**src/rtl/ltssm_config_multilane.sv**
```systemverilog
// Multi-lane PCIe LTSSM Configuration sub-state machine: link/lane number
// negotiation, lane reversal detection and the TS2/IDLE exchange to link-up.
module ltssm_config_multilane #(
    parameter int unsigned MAX_NUM_LANES  = 4,
    parameter bit          IS_UPSTREAM    = 1'b1,
    parameter logic [7:0]  LINK_NUM       = 8'h00,
    parameter int unsigned TIMEOUT_CYCLES = 6000000
) (
    input  logic                                   clk_i,
    input  logic                                   rst_i,
    input  logic                                   en_i,
    input  logic [MAX_NUM_LANES-1:0]               lane_detected_i,
    input  logic [MAX_NUM_LANES-1:0]               ts1_valid_i,
    input  logic [MAX_NUM_LANES-1:0]               ts2_valid_i,
    input  logic [MAX_NUM_LANES-1:0]               idle_valid_i,
    input  logic [MAX_NUM_LANES*8-1:0]             link_num_i,
    input  logic [MAX_NUM_LANES*8-1:0]             lane_num_i,
    input  logic                                   ts_sent_i,
    input  logic                                   idle_sent_i,
    output logic [1:0]                             tx_type_o,
    output logic [7:0]                             tx_link_num_o,
    output logic                                   tx_lane_pad_o,
    output logic [MAX_NUM_LANES-1:0]               lane_active_o,
    output logic [$clog2(MAX_NUM_LANES+1)-1:0]     link_width_o,
    output logic                                   lane_reversed_o,
    output logic [2:0]                             state_o,
    output logic                                   success_o,
    output logic                                   error_o
);

    localparam int unsigned N     = MAX_NUM_LANES;
    localparam int unsigned W     = $clog2(MAX_NUM_LANES + 1);
    localparam int          LOG_N = $clog2(MAX_NUM_LANES);
    localparam int unsigned TMO_W = 24;
    localparam logic [TMO_W-1:0] TMO_LAST = TMO_W'(TIMEOUT_CYCLES - 1);
    localparam logic [7:0] PAD = 8'hF7;

    localparam logic [1:0] TX_NONE = 2'd0;
    localparam logic [1:0] TX_TS1  = 2'd1;
    localparam logic [1:0] TX_TS2  = 2'd2;
    localparam logic [1:0] TX_IDLE = 2'd3;

    localparam logic [3:0] RX_TARGET = 4'd8;
    localparam logic [4:0] TX_TARGET = 5'd16;

    typedef enum logic [2:0] {
        S_IDLE      = 3'd0,
        S_LW_START  = 3'd1,
        S_LW_ACCEPT = 3'd2,
        S_LN_WAIT   = 3'd3,
        S_LN_ACCEPT = 3'd4,
        S_COMPLETE  = 3'd5,
        S_CFG_IDLE  = 3'd6,
        S_DONE      = 3'd7
    } state_e;

    state_e                 state_q, state_d;
    logic [7:0]             link_q, link_d;
    logic                   retry_q, retry_d;
    logic [N-1:0]           seen_q, seen_d;
    logic [N-1:0][7:0]      lnum_q, lnum_d;
    logic [3:0]             rx_cnt_q, rx_cnt_d;
    logic [4:0]             tx_cnt_q, tx_cnt_d;
    logic [TMO_W-1:0]       tmo_q, tmo_d;
    logic [1:0]             tx_type_q, tx_type_d;
    logic [7:0]             tx_link_q, tx_link_d;
    logic                   tx_pad_q, tx_pad_d;
    logic [N-1:0]           act_q, act_d;
    logic [W-1:0]           width_q, width_d;
    logic                   rev_q, rev_d;
    logic                   success_q, success_d;
    logic                   error_q, error_d;

    logic [N-1:0][7:0]      rx_link;
    logic [N-1:0][7:0]      rx_lane;
    logic [N-1:0]           q_start, q_acc, q_lane, link_ok;
    logic [7:0]             cap_link;
    logic [W-1:0]           k_cnt, k_width;
    logic [N-1:0]           k_mask;
    logic                   k_run;
    logic                   norm_ok, rev_ok;
    logic                   all_ts2, all_idle, any_ts1_act, any_ts_act;

    assign rx_link = link_num_i;
    assign rx_lane = lane_num_i;

    // Per-lane qualification terms and the derived link-width / lane-number checks
    always_comb begin
        cap_link = PAD;
        for (int i = 0; i < int'(N); i++) begin
            q_start[i] = lane_detected_i[i] & ts1_valid_i[i] &
                         (IS_UPSTREAM ? (rx_link[i] != PAD) : (rx_link[i] == LINK_NUM));
            link_ok[i] = (rx_link[i] == link_q);
            q_acc[i]   = lane_detected_i[i] & ts1_valid_i[i] & link_ok[i];
            q_lane[i]  = (ts1_valid_i[i] | ts2_valid_i[i]) & (rx_lane[i] != PAD);
        end
        // Descending scan so the lowest qualifying lane wins
        for (int i = int'(N) - 1; i >= 0; i--) begin
            if (q_start[i]) cap_link = rx_link[i];
        end

        k_cnt = '0;
        k_run = 1'b1;
        for (int i = 0; i < int'(N); i++) begin
            if (k_run && q_acc[i]) k_cnt = k_cnt + W'(1);
            else                   k_run = 1'b0;
        end
        k_width = '0;
        for (int j = 0; j <= LOG_N; j++) begin
            if ((1 << j) <= int'(k_cnt)) k_width = W'(1 << j);
        end
        for (int i = 0; i < int'(N); i++) begin
            k_mask[i] = (i < int'(k_width));
        end

        norm_ok = 1'b1;
        rev_ok  = (width_q > W'(1));
        for (int i = 0; i < int'(N); i++) begin
            if (act_q[i]) begin
                if (lnum_q[i] != 8'(i)) norm_ok = 1'b0;
                if (lnum_q[i] != (8'(width_q) - 8'(i) - 8'd1)) rev_ok = 1'b0;
            end
        end

        all_ts2     = ((ts2_valid_i & link_ok & act_q) == act_q);
        all_idle    = ((idle_valid_i & act_q) == act_q);
        any_ts1_act = |(ts1_valid_i & act_q);
        any_ts_act  = |((ts1_valid_i | ts2_valid_i) & act_q);
    end

    // Next-state, counters and registered-output values
    always_comb begin
        state_d   = state_q;
        link_d    = link_q;
        retry_d   = retry_q;
        seen_d    = seen_q;
        lnum_d    = lnum_q;
        rx_cnt_d  = rx_cnt_q;
        tx_cnt_d  = tx_cnt_q;
        tmo_d     = tmo_q;
        act_d     = act_q;
        width_d   = width_q;
        rev_d     = rev_q;
        tx_type_d = tx_type_q;
        tx_link_d = tx_link_q;
        tx_pad_d  = tx_pad_q;
        success_d = 1'b0;
        error_d   = 1'b0;

        if (state_q != S_IDLE && state_q != S_DONE && tmo_q != '1) begin
            tmo_d = tmo_q + TMO_W'(1);
        end

        case (state_q)
            S_IDLE: begin
                if (en_i) state_d = S_LW_START;
            end
            S_LW_START: begin
                if (|q_start) begin
                    link_d  = cap_link;
                    state_d = S_LW_ACCEPT;
                end
            end
            S_LW_ACCEPT: begin
                if (k_cnt != '0) begin
                    width_d = k_width;
                    act_d   = k_mask;
                    state_d = S_LN_WAIT;
                end
            end
            S_LN_WAIT: begin
                for (int i = 0; i < int'(N); i++) begin
                    if (q_lane[i]) begin
                        seen_d[i] = 1'b1;
                        lnum_d[i] = rx_lane[i];
                    end
                end
                if ((seen_d & act_q) == act_q) state_d = S_LN_ACCEPT;
            end
            S_LN_ACCEPT: begin
                if (norm_ok) begin
                    rev_d   = 1'b0;
                    state_d = S_COMPLETE;
                end else if (rev_ok) begin
                    rev_d   = 1'b1;
                    state_d = S_COMPLETE;
                end else if (!retry_q) begin
                    retry_d = 1'b1;
                    state_d = S_LW_START;
                end else begin
                    error_d = 1'b1;
                    state_d = S_IDLE;
                end
            end
            S_COMPLETE: begin
                if (any_ts1_act)                            rx_cnt_d = '0;
                else if (all_ts2 && rx_cnt_q != RX_TARGET)  rx_cnt_d = rx_cnt_q + 4'd1;
                if (rx_cnt_q == RX_TARGET && ts_sent_i && tx_cnt_q != TX_TARGET) begin
                    tx_cnt_d = tx_cnt_q + 5'd1;
                    if (tx_cnt_d == TX_TARGET) state_d = S_CFG_IDLE;
                end
            end
            S_CFG_IDLE: begin
                if (any_ts_act)                              rx_cnt_d = '0;
                else if (all_idle && rx_cnt_q != RX_TARGET)  rx_cnt_d = rx_cnt_q + 4'd1;
                if (rx_cnt_q == RX_TARGET && idle_sent_i && tx_cnt_q != TX_TARGET) begin
                    tx_cnt_d = tx_cnt_q + 5'd1;
                    if (tx_cnt_d == TX_TARGET) state_d = S_DONE;
                end
            end
            S_DONE: begin
            end
            default: state_d = S_IDLE;
        endcase

        if (state_q != S_IDLE && state_q != S_DONE && tmo_q == TMO_LAST) begin
            error_d = 1'b1;
            state_d = S_IDLE;
        end

        // Dropping enable is an orderly abort, never an error
        if (!en_i) begin
            error_d = 1'b0;
            state_d = S_IDLE;
        end

        if (state_d != state_q) begin
            tmo_d    = '0;
            rx_cnt_d = '0;
            tx_cnt_d = '0;
            seen_d   = '0;
        end

        if (state_d == S_IDLE) begin
            act_d   = '0;
            width_d = '0;
            rev_d   = 1'b0;
            retry_d = 1'b0;
            link_d  = PAD;
        end

        // Transmit controls follow the state being entered
        case (state_d)
            S_IDLE: begin
                tx_type_d = TX_NONE;
                tx_link_d = PAD;
                tx_pad_d  = 1'b1;
            end
            S_LW_START: begin
                tx_type_d = TX_TS1;
                tx_link_d = IS_UPSTREAM ? PAD : LINK_NUM;
                tx_pad_d  = 1'b1;
            end
            S_LW_ACCEPT: begin
                tx_type_d = TX_TS1;
                tx_link_d = link_d;
                tx_pad_d  = 1'b1;
            end
            S_LN_WAIT, S_LN_ACCEPT: begin
                tx_type_d = TX_TS1;
                tx_link_d = link_d;
                tx_pad_d  = 1'b0;
            end
            S_COMPLETE: begin
                tx_type_d = TX_TS2;
                tx_link_d = link_d;
                tx_pad_d  = 1'b0;
            end
            S_CFG_IDLE: begin
                tx_type_d = TX_IDLE;
                tx_link_d = link_d;
                tx_pad_d  = 1'b0;
            end
            default: begin
                tx_type_d = TX_NONE;
                success_d = 1'b1;
            end
        endcase
    end

    always_ff @(posedge clk_i or posedge rst_i) begin
        if (rst_i) begin
            state_q   <= S_IDLE;
            link_q    <= PAD;
            retry_q   <= 1'b0;
            seen_q    <= '0;
            lnum_q    <= '0;
            rx_cnt_q  <= '0;
            tx_cnt_q  <= '0;
            tmo_q     <= '0;
            act_q     <= '0;
            width_q   <= '0;
            rev_q     <= 1'b0;
            tx_type_q <= TX_NONE;
            tx_link_q <= PAD;
            tx_pad_q  <= 1'b1;
            success_q <= 1'b0;
            error_q   <= 1'b0;
        end else begin
            state_q   <= state_d;
            link_q    <= link_d;
            retry_q   <= retry_d;
            seen_q    <= seen_d;
            lnum_q    <= lnum_d;
            rx_cnt_q  <= rx_cnt_d;
            tx_cnt_q  <= tx_cnt_d;
            tmo_q     <= tmo_d;
            act_q     <= act_d;
            width_q   <= width_d;
            rev_q     <= rev_d;
            tx_type_q <= tx_type_d;
            tx_link_q <= tx_link_d;
            tx_pad_q  <= tx_pad_d;
            success_q <= success_d;
            error_q   <= error_d;
        end
    end

    assign tx_type_o       = tx_type_q;
    assign tx_link_num_o   = tx_link_q;
    assign tx_lane_pad_o   = tx_pad_q;
    assign lane_active_o   = act_q;
    assign link_width_o    = width_q;
    assign lane_reversed_o = rev_q;
    assign state_o         = state_q;
    assign success_o       = success_q;
    assign error_o         = error_q;

endmodule

```
**config.mk**
```make
export PLATFORM = ihp-sg13g2
export DESIGN_NAME = ltssm_config_multilane
export DESIGN_NICKNAME = d
export VERILOG_FILES = /design/src/rtl/ltssm_config_multilane.sv
export SDC_FILE = /design/constraint.sdc
export NUM_CORES = 1
export LEC_CHECK = 0
export BUFFER_PORTS_ARGS = -buffer_cell sg13g2_buf_2
export CORE_ASPECT_RATIO = 0.8
export CORE_UTILIZATION = 47
export CTS_CLUSTER_DIAMETER = 120
export DETAILED_ROUTE_END_ITERATION = 8
export PLACE_DENSITY = 0.69
export SKIP_LAST_GASP = 1
export SYNTH_ARGS = -nofsm -noshare
export SYNTH_HDL_FRONTEND = slang
export SYNTH_SLANG_ARGS = --single-unit
```
**constraint.sdc**
```tcl
create_clock -name clk_i -period 4 [get_ports clk_i]
set_input_delay 0.4 -clock clk_i [delete_from_list [all_inputs] [get_ports clk_i]]
set_output_delay 0.4 -clock clk_i [all_outputs]
set_load 0.1 [all_outputs]
```
**ihp-sg13g2_excerpts/config.mk**
```make
# From ihp-sg13g2/config.mk (excerpt)
# A value set with ?= is a default, which the design's own settings replace.
export DONT_USE_CELLS += \
sg13g2_lgcp_1 \
sg13g2_sighold \
sg13g2_slgcp_1 \
sg13g2_dfrbp_2
export MIN_ROUTING_LAYER    ?= Metal2
export MAX_ROUTING_LAYER    ?= Metal5
```
**ihp-sg13g2_excerpts/tech.lef**
```lef
# From ihp-sg13g2/lef/sg13g2_tech.lef (excerpt)
LAYER Metal1
  TYPE ROUTING ;
  DIRECTION HORIZONTAL ;
  PITCH 0.42 ;
  WIDTH 0.16 ;
END Metal1
LAYER Metal2
  TYPE ROUTING ;
  DIRECTION VERTICAL ;
  PITCH 0.48 ;
  WIDTH 0.20 ;
END Metal2
LAYER Metal3
  TYPE ROUTING ;
  DIRECTION HORIZONTAL ;
  PITCH 0.42 ;
  WIDTH 0.20 ;
END Metal3
LAYER Metal4
  TYPE ROUTING ;
  DIRECTION VERTICAL ;
  PITCH 0.48 ;
  WIDTH 0.20 ;
END Metal4
LAYER Metal5
  TYPE ROUTING ;
  DIRECTION HORIZONTAL ;
  PITCH 0.42 ;
  WIDTH 0.20 ;
END Metal5
# From ihp-sg13g2/lef/sg13g2_stdcell.lef (excerpt)
SITE CoreSite
  CLASS CORE ;
  SIZE 0.48 BY 3.78 ;
END CoreSite
```
**ihp-sg13g2_excerpts/setRC.tcl**
```tcl
# From ihp-sg13g2/setRC.tcl (excerpt)
# Resistance in kohm and capacitance in pF, per um of wire. Final timing uses extracted values instead.
set_layer_rc -layer Metal2 -resistance 2.53519E-03 -capacitance 1.69121E-04
set_layer_rc -layer Metal3 -resistance 1.54329E-03 -capacitance 1.82832E-04
set_layer_rc -layer Metal4 -resistance 6.31424E-04 -capacitance 1.66454E-04
set_layer_rc -layer Metal5 -resistance 6.84051E-04 -capacitance 8.57431E-05
set_wire_rc -signal -resistance 2.07259E-03 -capacitance 1.73072E-04
set_wire_rc -clock -resistance 2.48603E-03 -capacitance 1.44812E-04
```
**ihp-sg13g2_excerpts/cells.lib**
```liberty
/* An excerpt, not the whole library; the values are those that the flow read. It holds, for a
   selection of cell families, the type with the most total area after synthesis (run 1). It also
   covers part of the worst setup path after synthesis (run 1). Some of that path's arcs have their
   delay table, in full. Of an arc's conditions, only those that set its delay on the path are kept.
   Further tables are examples, with their first few index points only. Everything else is left out.
   */
/* ihp-sg13g2/lib/sg13g2_stdcell_typ_1p20V_25C.lib */
library (sg13g2_stdcell_typ_1p20V_25C) {
  delay_model : table_lookup;
  capacitive_load_unit (1,pf);
  leakage_power_unit : "1pW";
  time_unit : "1ns";
  voltage_unit : "1V";
  nom_temperature : 25;
  nom_voltage : 1.2;
  operating_conditions (sg13g2_stdcell_typ_1p20V_25C) {
    process : 1;
    temperature : 25;
    voltage : 1.2;
  }
  lu_table_template (TIMING_DELAY_7x7ds1) {
    variable_1 : input_net_transition;
    variable_2 : total_output_net_capacitance;
  }
  power_lut_template (passive_POWER_7x1ds1) {
    variable_1 : input_transition_time;
  }
  cell (sg13g2_a22oi_1) {
    area : 10.8486;
    pin (Y) {
      direction : "output";
      function : "!((A1*A2)+(B1*B2))";
      timing () {
        related_pin : "A1";
        timing_sense : negative_unate;
        timing_type : combinational;
        when : "(A2 * B1)";
        cell_fall (TIMING_DELAY_7x7ds1) {
          index_1 ("0.0186, 0.0966, 0.174, 0.3294, 0.6408, 1.263, 2.5074");
          index_2 ("0.001, 0.0234, 0.039, 0.0648, 0.108, 0.18, 0.3");
          values ( \
            "0.0444888, 0.13967, 0.203851, 0.309468, 0.486088, 0.779738, 1.26916", \
            "0.0760862, 0.181709, 0.246306, 0.351995, 0.528418, 0.822452, 1.31172", \
            "0.0964667, 0.219119, 0.286968, 0.394017, 0.570446, 0.864198, 1.35382", \
            "0.125164, 0.278817, 0.357611, 0.473245, 0.653671, 0.947439, 1.43627", \
            "0.165257, 0.368365, 0.467166, 0.605635, 0.80794, 1.11461, 1.60538", \
            "0.218782, 0.495993, 0.626001, 0.805434, 1.05386, 1.40935, 1.93562", \
            "0.289321, 0.667657, 0.847273, 1.08691, 1.41549, 1.86299, 2.49097" \
          );
        }
      }
    }
    pin (A1) {
      direction : "input";
      capacitance : 0.00310361;
    }
    pin (A2) {
      direction : "input";
      capacitance : 0.00309569;
    }
    pin (B1) {
      direction : "input";
      capacitance : 0.00303787;
    }
    pin (B2) {
      direction : "input";
      capacitance : 0.00301539;
    }
  }
  cell (sg13g2_buf_8) {
    area : 23.5872;
    pin (X) {
      direction : "output";
      function : "A";
      timing () {
        related_pin : "A";
        timing_sense : positive_unate;
        timing_type : combinational;
        cell_fall (TIMING_DELAY_7x7ds1) {
          index_1 ("0.0186, 0.0966, 0.174, 0.3294, 0.6408, 1.263, 2.5074");
          index_2 ("0.001, 0.1872, 0.312, 0.5184, 0.864, 1.44, 2.4");
          values ( \
            "0.0630408, 0.128584, 0.164302, 0.222447, 0.319423, 0.480942, 0.749679", \
            "0.100198, 0.166951, 0.202729, 0.260967, 0.357986, 0.519298, 0.787991", \
            "0.124937, 0.193854, 0.229647, 0.287936, 0.384826, 0.546217, 0.814808", \
            "0.160674, 0.234479, 0.270332, 0.328381, 0.425315, 0.58644, 0.855168", \
            "0.209615, 0.292884, 0.329405, 0.386781, 0.483137, 0.643491, 0.912004", \
            "0.270826, 0.368124, 0.405768, 0.465241, 0.5607, 0.720198, 0.98756", \
            "0.347584, 0.465706, 0.509064, 0.569767, 0.666411, 0.82741, 1.09411" \
          );
        }
      }
    }
    pin (A) {
      direction : "input";
      capacitance : 0.00856578;
    }
  }
  cell (sg13g2_dfrbpq_1) {
    area : 48.9888;
    cell_leakage_power : 510.516;
    pin (Q) {
      direction : "output";
      function : "IQ";
    }
    pin (CLK) {
      direction : "input";
      capacitance : 0.00276968;
      internal_power () {
        rise_power (passive_POWER_7x1ds1) {
          index_1 ("0.0186, 0.0966");
          values ( \
            "0.0110468, 0.0106605" \
          );
        }
      }
    }
    pin (D) {
      direction : "input";
      capacitance : 0.00141962;
    }
    pin (RESET_B) {
      direction : "input";
      capacitance : 0.00508666;
    }
    ff (IQ,IQN) {
      clear : "RESET_B'";
      clocked_on : "CLK";
      next_state : "D";
    }
  }
  cell (sg13g2_mux2_1) {
    area : 18.144;
    cell_leakage_power : 246.339;
    pin (X) {
      direction : "output";
      function : "(!S*A0)+(S*A1)";
    }
    pin (A0) {
      direction : "input";
      capacitance : 0.00278055;
    }
    pin (A1) {
      direction : "input";
      capacitance : 0.00288461;
    }
    pin (S) {
      direction : "input";
      capacitance : 0.00505031;
    }
  }
  cell (sg13g2_nor2_1) {
    area : 7.2576;
    cell_leakage_power : 82.9235;
    pin (Y) {
      direction : "output";
      function : "!(A+B)";
    }
    pin (A) {
      direction : "input";
      capacitance : 0.00304068;
    }
    pin (B) {
      direction : "input";
      capacitance : 0.00291906;
    }
  }
  cell (sg13g2_xnor2_1) {
    area : 14.5152;
    cell_leakage_power : 194.767;
    pin (Y) {
      direction : "output";
      function : "!(A^B)";
    }
    pin (A) {
      direction : "input";
      capacitance : 0.00562179;
    }
    pin (B) {
      direction : "input";
      capacitance : 0.00508831;
    }
  }
}
```
# Yosys cells after proc, flatten, opt, wreduce, memory -nomap -nowiden
# Cells that the tools add are included.
# totals
output_inout_bits	24
regBits	102
# op_classes
bitwise	27
n_addsub	12
order_cmp	8
muxes	92
reduce_logical	44
eq_ne	48
# ops
cell	count
8-bit inequality test (second input constant)	8
3-bit 2-to-1 mux	19
8-bit 2-to-1 mux	7
24-bit 2-to-1 mux	2
1-bit 2-to-1 mux	45
4-bit 2-to-1 mux	10
8-bit equality test	4
8-bit inequality test	4
24-bit by 1-bit adder with 24-bit output (second input constant)	1
4-bit bitwise AND	6
24-bit by 23-bit equality test with 1-bit output (second input constant)	1
24-bit inequality test (second input constant)	1
3-bit one-hot mux with 7 select lines	1
4-bit OR reduction	5
3-bit equality test (second input constant)	6
1-bit bitwise AND	16
8-bit by 2-bit inequality test with 1-bit output (second input constant)	2
8-bit one-hot mux with 2 select lines	1
5-bit 2-to-1 mux	3
4-bit by 2-bit subtractor with 5-bit output (second input constant)	3
2-bit nonzero test	7
3-bit by 2-bit equality test with 1-bit output (second input constant)	4
4-bit equality test	3
1-bit logical AND	12
other kinds (35)	60

# Longest topological paths before layout
# Gate-level depths: netlist (run 1).
# logic_depth
word_depth	18
mapped_depth	13

# Worst setup path after synthesis (run 1)
# OpenSTA, ideal clock, no wires.
# synth_path
path_type	reg2reg
startpoint	reg width_q[1], in the netlist link_width_o[1]
endpoint	reg tmo_q[10]
t_arrival_ns	1.926
required_time_ns	3.878
synth_period_minus_slack_ns	2.048
setup_time_ns	0.122
path_stages_with_launch	14
n_path_buf	4
setup_slack_ns	1.952
cell_sequence	dfrbpq_1 buf_8 buf_16 nor2b_2 a22oi_1 o21ai_1 nand4_1 o21ai_1 nand2_2 nand2_1 nand4_1 buf_8 buf_8 nor2_1
# synth_via
elab_chain_cells	17
word_cells_on_any_way	27
# synth_lines
item	line_no	text
start: declaration	69	logic [W-1:0] width_q, width_d;
start signal: assignment	309	width_q <= width_d;
parallel branches: the longest is 9 deep, another holds 4-bit by 2-bit subtractor with 5-bit output	-	
1-bit 2-to-1 mux (*)	119	if (act_q[i]) begin
3-bit 2-to-1 mux (*)	184	end else if (rev_ok) begin
3-bit 2-to-1 mux (*)	181	if (norm_ok) begin
3-bit one-hot mux with 7 select lines (*)	154	case (state_q)
3-bit 2-to-1 mux (*)	216	if (state_q != S_IDLE && state_q != S_DONE && tmo_q == TMO_LAST) begin
3-bit 2-to-1 mux (*)	222	if (!en_i) begin
3-bit inequality test (*)	227	if (state_d != state_q) begin
24-bit 2-to-1 mux or 2-bit nonzero test (tied branches)	-	
end signal: assignment	307	tmo_q <= tmo_d;
end: declaration	64	logic [TMO_W-1:0] tmo_q, tmo_d;
# Mark *: on every way between the ends.
# A chain may end at the register's enable or synchronous reset.

# Worst setup path in the final report (run 1)
# layout_path
startpoint	in lane_num_i[26]
endpoint	reg tmo_q[23]
# layout_via
elab_chain_cells	12
word_cells_on_any_way	13
# layout_lines
item	line_no	text
start: declaration	17	input logic [MAX_NUM_LANES*8-1:0] lane_num_i,
8-bit inequality test (*)	95	q_lane[i] = (ts1_valid_i[i] | ts2_valid_i[i]) & (rx_lane[i] != PAD);
1-bit bitwise AND (*)	95	
1-bit 2-to-1 mux (*)	173	if (q_lane[i]) begin
1-bit 2-to-1 mux (*)	154	
4-bit bitwise AND (*)	178	if ((seen_d & act_q) == act_q) state_d = S_LN_ACCEPT;
4-bit equality test (*)	178	
3-bit 2-to-1 mux (*)	178	
3-bit one-hot mux with 7 select lines (*)	154	
3-bit 2-to-1 mux (*)	216	
3-bit 2-to-1 mux (*)	222	
net state_d[1]	57	state_e state_q, state_d;
3-bit inequality test (*)	227	
24-bit 2-to-1 mux or 2-bit nonzero test (tied branches)	-	
# Mark *: on every way through the listed nets, which the timed path passes. The rest lies on a longest branch. The select of a mux whose other input is x is not followed.

# Use of the excerpt's cells after synthesis (run 1)
# synth_cells_by_type
cell	count	total_area_um2
dfrbpq_1	100	4898.9
mux2_1	34	616.9
nor2_1	79	573.4
xnor2_1	36	522.5
a22oi_1	21	227.8
buf_8	7	165.1
types not in the excerpt (32)	398	3953.6
all cells	675	10958.2

# Worst setup path after synthesis (run 1), arc by arc
# OpenSTA, ideal clock, no wires.
# synth_launch
path_type	reg2reg
launch_clock_arrival_ns	0.0000
# synth_path_arcs
cell	pins	edges	input_transition_ns	fanout	load_cap_pF	arc_delay_ns
dfrbpq_1	CLK -> Q	rise -> rise	0.0000	2	0.1087	0.4492
buf_8	A -> X	rise -> rise	0.4451	5	0.0311	0.1856
buf_16	A -> X	rise -> rise	0.0470	10	0.0293	0.0753
nor2b_2	B_N -> Y	rise -> rise	0.0226	1	0.0031	0.0867
a22oi_1	A1 -> Y	rise -> fall	0.0371	1	0.0032	0.0614
o21ai_1	A2 -> Y	fall -> rise	0.0495	1	0.0031	0.0852
nand4_1	B -> Y	rise -> fall	0.0718	2	0.0089	0.1532
o21ai_1	A2 -> Y	fall -> rise	0.1383	5	0.0237	0.2725
nand2_2	B -> Y	rise -> fall	0.2689	3	0.0137	0.1232
nand2_1	B -> Y	fall -> rise	0.0811	1	0.0029	0.0537
nand4_1	A -> Y	rise -> fall	0.0388	1	0.0084	0.1238
buf_8	A -> X	fall -> fall	0.1312	10	0.0457	0.1275
buf_8	A -> X	fall -> fall	0.0363	10	0.0307	0.0820
nor2_1	A -> Y	fall -> rise	0.0276	1	0.0014	0.0471
# synth_path_end
t_arrival_ns	1.9264
required_time_ns	3.8784
setup_slack_ns	1.9520

==> results.py, run 1 <==
metrics = {
    "sta": {
        "hold_viol": 0,
        "drv_fanout": 1,
        "tightestPinTransition_ns": 0.665,
        "setup_tns_ns": 0,
        "setup_viol": 0,
        "slew_viol_final": 0,
        "fin_skew_ns": 0.00954,
        "period_minus_slack_ns": 2.45,
        "relSlewSlack_pct": 73.5,
        "rsz0062_at_grt": "no",
        "finalWorstSetupSlack_ns": 1.55,
        "finalCritPeriodShare_pct": 61.3,
        "whs_ns": 0.263,
        "fmax_ghz": 0.408,
    },
    "clocking": {
        "clkTransAtPathRegs_ns": 0.03,
        "cts_buffers": 17,
        "ctsLongestPathBuffers": 2,
        "cts-root-buf": "buf_8",
        "cts_htree_levels": 4,
        "ctsHoldBuffers": 0,
        "postCtsSetupBuffers": 0,
        "cts.sink_count": 100,
        "cts_resized": 0,
        "insertion_delay_ns": 0.30,
        "cts_tree": "built",
    },
    "floorplan": {
        "start_util_pct": 48.6,
        "fp.dieW_um": 206,
        "rows": 35,
        "die_h_um": 172,
        "dieArea_um2": 35300,
        "io_pins": 109,
        "coreArea_um2": 22500,
        "tap_cells": 0,
    },
    "setup_path": {
        "crit_path_cell_trace": "buf_2 -> nand4_1 -> nor4_1 -> o21ai_1 -> and4_1 -> a221oi_1 -> and2_1 -> xnor2_1 -> nand4_1 -> buf_1 -> buf_1 -> a21oi_1",
        "crit_type": "in -> reg",
        "worstSetupStartpointType": "primary input",
        "end_kind": "flip-flop",
        "worstPathMaxFanout": 8,
        "cp_data_arrival_time_ns": 2.62,
        "worstSetupStartpoint": "lane_num_i[26]",
        "critPathBufInv": 3,
        "crit_required_ns": 4.17,
        "crit_path_max_incr_delay_ns": 0.43,
        "rrSetupSlack_ns": 1.56,
        "cpLargestDelayFamily": "simple AND/OR/NAND/NOR gates",
        "critPathSlowestCell": "a221oi_1",
        "rr_startpoint": "lane_active_o[2]$_DFFE_PP0P_",
        "rr_worst_depth": 12,
        "rr_endpoint": "tmo_q[23]$_DFFE_PP0P_",
    },
    "pwr": {
        "clock_power_share_pct": 28.3,
        "power_uw": 3230,
        "p_per_area_nw_per_um2": 257,
        "combPwrFrac_pct": 17.4,
        "power.switching_uw": 744,
        "swShare_pct": 23.0,
        "sequentialPowerShare_pct": 54.2,
        "peakVddDrop_v": 0.00631,
        "internal_power_uw": 2490,
        "p_leak_uw": 0.693,
    },
    "placement": {
        "gp_congestion": 0.495,
        "port-buffer-count": 108,
        "dpl.hpwl_mm": 19.0,
        "dp_slack_ns": 1.34,
        "dp.cells": 786,
    },
    "drt": {
        "drt_iter0_markers": 255,
        "num_vias": 5221,
        "viasPerCell": 6.41,
        "drtPass1Iterations": 4,
        "drt-wirelength-per-cell_um": 28.4,
        "wl_mm": 23.2,
        "drc_errors": 0,
        "ant_nets": 0,
    },
    "layout": {
        "nNetsFinal": 890,
        "multi_input_area_um2": 5410,
        "fillers": 1232,
        "area_growth_pct": 14.8,
        "num_antenna_cells": 0,
        "final_common_cell": "buf_2",
        "final_cell_mix": "108 x buf_2, 100 x dfrbpq_1, 79 x nor2_1, 50 x inv_1, 43 x nand2_1",
        "final-seq-area_um2": 4900,
        "drive_gt1_share_pct": 18.3,
        "fin_cells": 815,
    },
    "global_route": {
        "top_usage_layer": "Metal2",
        "grtUsagemetal4_pct": 0.167,
        "grt_pass1_vias": 5489,
        "grt_max_degree": 17,
        "grt_antenna_before_repair": 0,
        "grtUsagemetal3_pct": 14.4,
        "track_usage_pct": 8.91,
        "grt-ovfl-total": 0,
        "metal2_usage_pct": 21.9,
        "grt_pass1_wl_mm": 36.2,
    },
    "synthesis": {
        "syn-cell-area_um2": 11000,
        "synth_cells": 675,
        "ys_seq_elements": 100,
        "synth_nets": 760,
        "avgSynthCellArea_um2": 16.2,
        "synth_comb_area_leader": "simple AND/OR/NAND/NOR gates",
        "synthSimpleGateAreaFrac_pct": 27.2,
        "synth_cell_types": 38,
        "synth_compound_area_share_pct": 10.2,
        "yosys_warnings": 1,
        "ys_seq_area_share_pct": 44.7,
        "post_synth_mux_area_share_pct": 5.63,
        "synth-xor-area-share_pct": 6.36,
    },
    "run_status": {
        "status": "complete, but fails checks",
        "failed_checks": "fanout limit",
    },
    "min_path": {
        "hold_class": "in -> reg",
        "whs_path_depth": 3,
        "min_from": "en_i",
        "min_to": "error_o$_DFF_PP0_",
    },
    "flow_run": {
        "max_cap_violations": 0,
    },
}
worst max path at each step:
stage,slack (ns),end,cells after the start
3_5_place_dp,1.34,tmo_q[23]$_DFFE_PP0P_,12
4_1_cts,1.51,tmo_q[23]$_DFFE_PP0P_,12
5_1_grt,1.32,tmo_q[23]$_DFFE_PP0P_,12
2_1_floorplan,1.67,error_o$_DFF_PP0_,1
6_report,1.55,tmo_q[23]$_DFFE_PP0P_,12
3_3_place_gp,1.51,tmo_q[23]$_DFFE_PP0P_,12
metrics by stage:
| stage | util (%) | instance area (um2) |
|---|---|---|
| 6_report | 55.8 | 12600 |
| 4_1_cts | 55.8 | 12600 |
| 3_3_place_gp | 52.2 | 11800 |
| 2_1_floorplan | - | 11000 |
| 5_1_grt | 55.8 | 12600 |
| 3_5_place_dp | 52.2 | 11800 |
worst min-delay path, cell delays in order:
cell     delay, ns
buf_2         0.07
inv_1         0.03
a21oi_1       0.03
power groups by stage:
stage	Sequential [uW]	Clock, uW	Combinational (uW)
2_1_floorplan	1760	0	427
3_3_place_gp	1750	0	550
5_1_grt	1770	966	621
6_report	1750	916	563
4_1_cts	1750	928	565
3_5_place_dp	1770	0	558
cells in the mapped netlist (all sizes together):
| cell type | number | share of area, % |
|---|---|---|
| o21ai | 39 | 3.2 |
| or2 | 6 | 0.51 |
| inv | 39 | 2.0 |
| or4 | 4 | 0.53 |
| and3 | 3 | 0.35 |
| xnor2 | 36 | 4.8 |
| a21oi | 24 | 2.0 |
| nor2b | 29 | 2.5 |
| dfrbpq | 100 | 45 |
| a221oi | 9 | 1.2 |
| nand3 | 18 | 1.5 |
| a21o | 14 | 1.6 |
| nand2 | 45 | 3.0 |
| nand2b | 10 | 0.83 |
| a22oi | 21 | 2.1 |
| nor4 | 31 | 3.9 |
| xor2 | 12 | 1.6 |
| and2 | 24 | 2.0 |
| or3 | 4 | 0.46 |
| nor3 | 22 | 2.2 |
| nand3b | 6 | 0.70 |
| mux2 | 34 | 5.6 |
| buf | 34 | 4.0 |
| nand4 | 21 | 2.1 |
| and4 | 9 | 1.2 |
| nor2 | 81 | 5.4 |
flip-flops by register name, summed over array words and instances, names as in the netlist, 2 cells and up:
name	cells
lnum_q	32
seen_q	4
link_q	8
tmo_q	24
tx_cnt_q	5
tx_type_o	2
link_width_o	2
tx_link_num_o	8
lane_active_o	3
state_o	3
rx_cnt_q	4
cells by family (layout without fill, tap and decap cells):
group | Yosys count | in the layout
xor+xnor | 48 | 48
mux | 34 | 34
compound gates | 107 | 107
simple gates | 313 | 313
buf+inv | 73 | 213
flops | 100 | 100
cell type report:
type,count,share of cell area (%)
Clock inverter,12,0.519
Sequential cell,100,38.9
Clock buffer,17,5.95
Inverter,39,1.70
Multi-Input combinational cell,502,43.0
Timing Repair Buffer,145,9.92
per-layer routing:
layer	routed length, um	part of all wire (%)
Metal4	895	3.9
Metal2	11800	51
Metal3	10400	45
Metal5	0	0
(Power assumes the default switching activity.)
==> run 2, diff against run 1 <==
clock period = 2.5 ns   (was 4 ns; I/O delays follow)
==> results.py, run 2 (same netlist as run 1, synthesis figures left out) <==
metrics = {
    "placement": {
        "gp_congestion": 0.483,
        "dp.cells": 794,
        "placed_area_um2": 11800,
        "dpl.hpwl_mm": 18.8,
        "port-buffer-count": 108,
    },
    "clocking": {
        "cts-root-buf": "buf_8",
        "postCtsSetupBuffers": 0,
        "cts_resized": 0,
        "ctsHoldBuffers": 0,
        "ctsLongestPathBuffers": 2,
        "cts.sink_count": 100,
        "cts_tree": "built",
        "clkTransAtPathRegs_ns": 0.03,
        "insertion_delay_ns": 0.30,
        "cts_htree_levels": 4,
        "cts_buffers": 17,
    },
    "setup_path": {
        "rr_startpoint": "lane_active_o[2]$_DFFE_PP0P_",
        "end_kind": "flip-flop",
        "rrSetupSlack_ns": 0.33,
        "crit_required_ns": 2.68,
        "crit_type": "reg -> reg",
        "crit_path_max_incr_delay_ns": 0.39,
        "critPathSlowestCell": "nor4_2",
        "rr_worst_depth": 11,
        "cp_data_arrival_time_ns": 2.35,
        "rr_endpoint": "tx_link_num_o[4]$_DFFE_PP1P_",
        "crit_path_cell_trace": "buf_1 -> xor2_1 -> a221oi_1 -> a221oi_1 -> nor2_1 -> nor3_2 -> nor4_2 -> nor2b_2 -> buf_1 -> nor4_2 -> a21o_1",
        "worstPathMaxFanout": 8,
        "worstSetupStartpointType": "flip-flop",
    },
    "drt": {
        "num_vias": 5212,
        "drtPass1Iterations": 4,
        "wl_mm": 23.1,
        "dr_wl_metal4_um": 748,
        "ant_nets": 0,
        "routed-wl-metal3_mm": 10.3,
        "viasPerCell": 6.33,
        "drt_iter0_markers": 310,
        "drc_errors": 0,
        "drt-wirelength-per-cell_um": 28.0,
        "wl_metal2_mm": 12.0,
    },
    "floorplan": {
        "start_util_pct": 48.6,
        "io_pins": 109,
        "rows": 35,
        "tap_cells": 0,
        "fp.dieW_um": 206,
        "die_h_um": 172,
        "dieArea_um2": 35300,
        "coreArea_um2": 22500,
    },
    "sta": {
        "slew_viol_final": 0,
        "finalCritPeriodShare_pct": 86.7,
        "fin_skew_ns": 0.00542,
        "fmax_ghz": 0.461,
        "rsz0062_at_grt": "no",
        "tightestPinTransition_ns": 0.704,
        "setup_viol": 0,
        "relSlewSlack_pct": 71.9,
        "hold_viol": 0,
        "setup_tns_ns": 0,
        "drv_fanout": 1,
        "period_minus_slack_ns": 2.17,
    },
    "global_route": {
        "track_usage_pct": 8.75,
        "grt_pass1_wl_mm": 35.7,
        "grt_antenna_before_repair": 0,
        "grt-ovfl-total": 0,
        "grt_pass1_vias": 5399,
        "grt_max_degree": 17,
    },
    "run_status": {
        "status": "complete, but fails checks",
        "failed_checks": "fanout limit",
    },
    "layout": {
        "fin_cells": 823,
        "num_antenna_cells": 0,
        "top_regs": "lnum_q: 32 flops, tmo_q: 24 flops",
        "area_growth_pct": 15.4,
        "final_cell_mix": "111 x buf_2, 100 x dfrbpq_1, 79 x nor2_1, 50 x inv_1, 43 x nand2_1",
        "drive_gt1_share_pct": 18.5,
        "nNetsFinal": 898,
        "finish.instance_area_um2": 12600,
        "regMostFlops": "lnum_q",
        "largest_register_ffs": 32,
        "final_common_cell": "buf_2",
        "fillers": 1234,
    },
    "min_path": {
        "min_to": "error_o$_DFF_PP0_",
        "hold_class": "in -> reg",
        "min_from": "en_i",
        "whs_path_depth": 3,
    },
    "pwr": {
        "p_leak_uw": 0.689,
        "peakVddDrop_v": 0.00607,
        "power_uw": 5180,
        "p_per_area_nw_per_um2": 409,
    },
    "flow_run": {
        "max_cap_violations": 0,
    },
}
==> run 2: changes by cell type in the layout (fill, tap and decap cells not counted), sizes merged <==
| cell | delta |
|---|---|
| buf | +8 |
==> run 2: how the worst max path moves through the flow <==
stage                                      start                            to  slack (ns)
floorplan                                  rst_i             error_o$_DFF_PP0_        0.32
global placement                  lane_num_i[25]  tx_link_num_o[5]$_DFFE_PP1P_        0.32
detailed placement                lane_num_i[25]  tx_link_num_o[7]$_DFFE_PP1P_        0.24
CTS                  link_width_o[1]$_DFFE_PP0P_         tmo_q[18]$_DFFE_PP0P_        0.35
global route         link_width_o[1]$_DFFE_PP0P_         tmo_q[14]$_DFFE_PP0P_        0.09
finish              lane_active_o[2]$_DFFE_PP0P_  tx_link_num_o[4]$_DFFE_PP1P_        0.33
==> run 2: stage by stage <==
step                hold WS, ns  util (%)  setup WS (ns)
global placement          0.282      52.5          0.323
global route              0.119      56.1         0.0901
CTS                       0.102      56.1          0.354
floorplan                 0.265         -          0.320
detailed placement        0.283      52.5          0.241
finish                    0.120      56.1          0.332
==> run 2: where the power goes <==
part	switching, uW	internal [uW]
registers	186	2620
clock network	488	972
logic	517	392
total	1190	3980
==> run 2: per-layer routing <==
metal	GRT usage [%]	share of wire, %	vias to the layer above
Metal1	-	-	2718
Metal2	21.6	52	2364
Metal3	14.2	44	127
Metal4	0.0642	3.2	3
Metal5	0	0.16	-
==> run 2: critical path: cells and delay by family, from the launching register on <==
kind | cells | cell delay, ns
AO/OA/AOI/OAI | 3 | 0.32
flip-flops | 1 | 0.28
XOR/XNOR | 1 | 0.11
buffers and inverters | 2 | 0.35
AND/OR/NAND/NOR | 5 | 0.99
==> run 2: layout make-up <==
class	count	area, um2	share of cell area [%]
clock inverters	12	65.3	0.516
multi-input cells	502	5410	42.8
repair buffers	153	1310	10.4
inverters	39	214	1.69
clock buffers	17	749	5.92
flip-flops and latches	100	4900	38.7
==> run 3, diff against run 2 <==
CORE_UTILIZATION = 30   (was 47)
PLACE_DENSITY = not set   (was 0.69)
SKIP_LAST_GASP = not set   (was 1)
==> results.py, run 3 (same netlist as run 1, synthesis figures left out) <==
metrics = {
    "global_route": {
        "grt_pass1_wl_mm": 35.8,
        "grt_pass1_vias": 5400,
        "grt_antenna_before_repair": 0,
        "track_usage_pct": 6.07,
        "grt-ovfl-total": 0,
        "grt_max_degree": 17,
    },
    "layout": {
        "final_cell_mix": "109 x buf_2, 100 x dfrbpq_1, 79 x nor2_1, 50 x inv_1, 46 x buf_1",
        "final_common_cell": "buf_2",
        "regMostFlops": "lnum_q",
        "finish.instance_area_um2": 12700,
        "utilization_pct": 35.7,
        "num_antenna_cells": 0,
        "largest_register_ffs": 32,
        "top_regs": "lnum_q: 32 flops, tmo_q: 24 flops",
        "nNetsFinal": 900,
        "drive_gt1_share_pct": 18.2,
        "area_growth_pct": 15.5,
    },
    "clocking": {
        "cts_resized": 0,
        "cts_htree_levels": 4,
        "cts_tree": "built",
        "cts.sink_count": 100,
        "clkTransAtPathRegs_ns": 0.03,
        "cts-root-buf": "buf_8",
        "postCtsSetupBuffers": 0,
        "ctsHoldBuffers": 0,
        "insertion_delay_ns": 0.30,
        "cts_buffers": 17,
        "ctsLongestPathBuffers": 2,
    },
    "floorplan": {
        "dieArea_um2": 51200,
        "fp.dieW_um": 249,
        "die_h_um": 206,
        "start_util_pct": 30.9,
        "coreArea_um2": 35400,
        "rows": 44,
        "io_pins": 109,
        "tap_cells": 0,
    },
    "sta": {
        "setup_tns_ns": 0,
        "fmax_ghz": 0.453,
        "slew_viol_final": 0,
        "relSlewSlack_pct": 74.9,
        "drv_fanout": 1,
        "finalCritPeriodShare_pct": 88.3,
        "hold_viol": 0,
        "rsz0062_at_grt": "no",
        "period_minus_slack_ns": 2.21,
        "fin_skew_ns": 0.00619,
        "setup_viol": 0,
        "tightestPinTransition_ns": 0.630,
    },
    "pwr": {
        "p_per_area_nw_per_um2": 409,
        "sequentialPowerShare_pct": 54.1,
        "internal_power_uw": 3980,
        "swShare_pct": 23.1,
        "power.switching_uw": 1200,
        "combPwrFrac_pct": 17.5,
        "p_leak_uw": 1.49,
        "clock_power_share_pct": 28.4,
        "peakVddDrop_v": 0.00553,
    },
    "setup_path": {
        "critPathBufInv": 2,
        "crit_path_max_incr_delay_ns": 0.38,
        "end_kind": "flip-flop",
        "worstSetupStartpointType": "flip-flop",
        "crit_path_cell_trace": "buf_1 -> xnor2_1 -> a221oi_1 -> a221oi_1 -> nor2_1 -> nor3_2 -> nor4_2 -> nor2b_2 -> buf_1 -> nor4_2 -> a21o_1",
        "worstPathMaxFanout": 8,
        "crit_type": "reg -> reg",
        "cpLargestDelayFamily": "simple AND/OR/NAND/NOR gates",
        "critPathSlowestCell": "nor4_2",
        "cp_data_arrival_time_ns": 2.39,
        "crit_required_ns": 2.68,
    },
    "run_status": {
        "status": "complete, but fails checks",
        "failed_checks": "fanout limit",
    },
    "drt": {
        "viasPerCell": 6.20,
        "drc_errors": 0,
        "wl_mm": 23.5,
        "num_vias": 5117,
        "drt-wirelength-per-cell_um": 28.5,
        "drtPass1Iterations": 4,
        "ant_nets": 0,
        "drt_iter0_markers": 262,
    },
    "min_path": {
        "hold_class": "in -> reg",
    },
    "placement": {
        "dpl.hpwl_mm": 19.2,
        "port-buffer-count": 108,
        "gp_congestion": 0.484,
        "placed_area_um2": 11800,
    },
    "flow_run": {
        "max_cap_violations": 0,
    },
}
-- run 3: changes by cell type in the layout (fill, tap and decap cells not counted) --
cell | previous run | this run
buf_2 | 111 | 109
buf_1 | 42 | 46
-- run 3: layer usage --
layer   wire, um  GRT usage [%]  part of all wire [%]  up-vias
Metal1         -              -                     -     2728
Metal2     11700           13.7                    50     2302
Metal3     11300           10.7                    48       87
Metal4       498          0.103                   2.1        0
Metal5         0              0                     0        -
-- run 3: area by class of cell --
cell class                      count  area [um2]
Clock inverter                     12        65.3
Multi-Input combinational cell    502        5410
Sequential cell                   100        4900
Fill cell                        2271       22800
Timing Repair Buffer              155        1320
Clock buffer                       17         749
Inverter                           39         214
-- run 3: final timing paths --
kind                            cells after the start                      endpoint                   startpoint  slack, ns
worst max-delay path                               11  tx_link_num_o[4]$_DFFE_PP1P_  link_width_o[1]$_DFFE_PP0P_       0.29
max in group asynchronous                           5        lnum_q[22]$_DFFE_PP0P_                        rst_i       1.49
worst min register to register                      2         tmo_q[22]$_DFFE_PP0P_        tmo_q[22]$_DFFE_PP0P_       0.30
worst min-delay path                                3             error_o$_DFF_PP0_                         en_i       0.12
worst max register to register                     11  tx_link_num_o[4]$_DFFE_PP1P_  link_width_o[1]$_DFFE_PP0P_       0.29
min in group asynchronous                           3  tx_link_num_o[5]$_DFFE_PP1P_                        rst_i       0.49
-- run 3: worst register-to-register path, stage delays in order (launching register included) --
cell and delay (ns):
dfrbpq_1 0.22, buf_1 0.16, xnor2_1 0.10, a221oi_1 0.17, a221oi_1 0.09, nor2_1 0.19
nor3_2 0.11, nor4_2 0.38, nor2b_2 0.28, buf_1 0.19, nor4_2 0.09, a21o_1 0.12
-- run 3: power groups by stage --
stage	Clock (uW)	Combinational (uW)	Sequential, uW
floorplan	0	683	2820
global placement	0	900	2820
detailed placement	0	900	2820
CTS	1490	913	2800
global route	1550	998	2840
finish	1470	907	2800
-- run 3: stage by stage --
stage	power [uW]	hold WS (ns)	instances	setup WS [ns]
global route	5390	0.0973	825	0.107
global placement	3720	0.286	796	0.355
floorplan	3510	0.265	675	0.320
CTS	5210	0.0981	825	0.290
detailed placement	3720	0.281	796	0.302
finish	5180	0.115	825	0.292
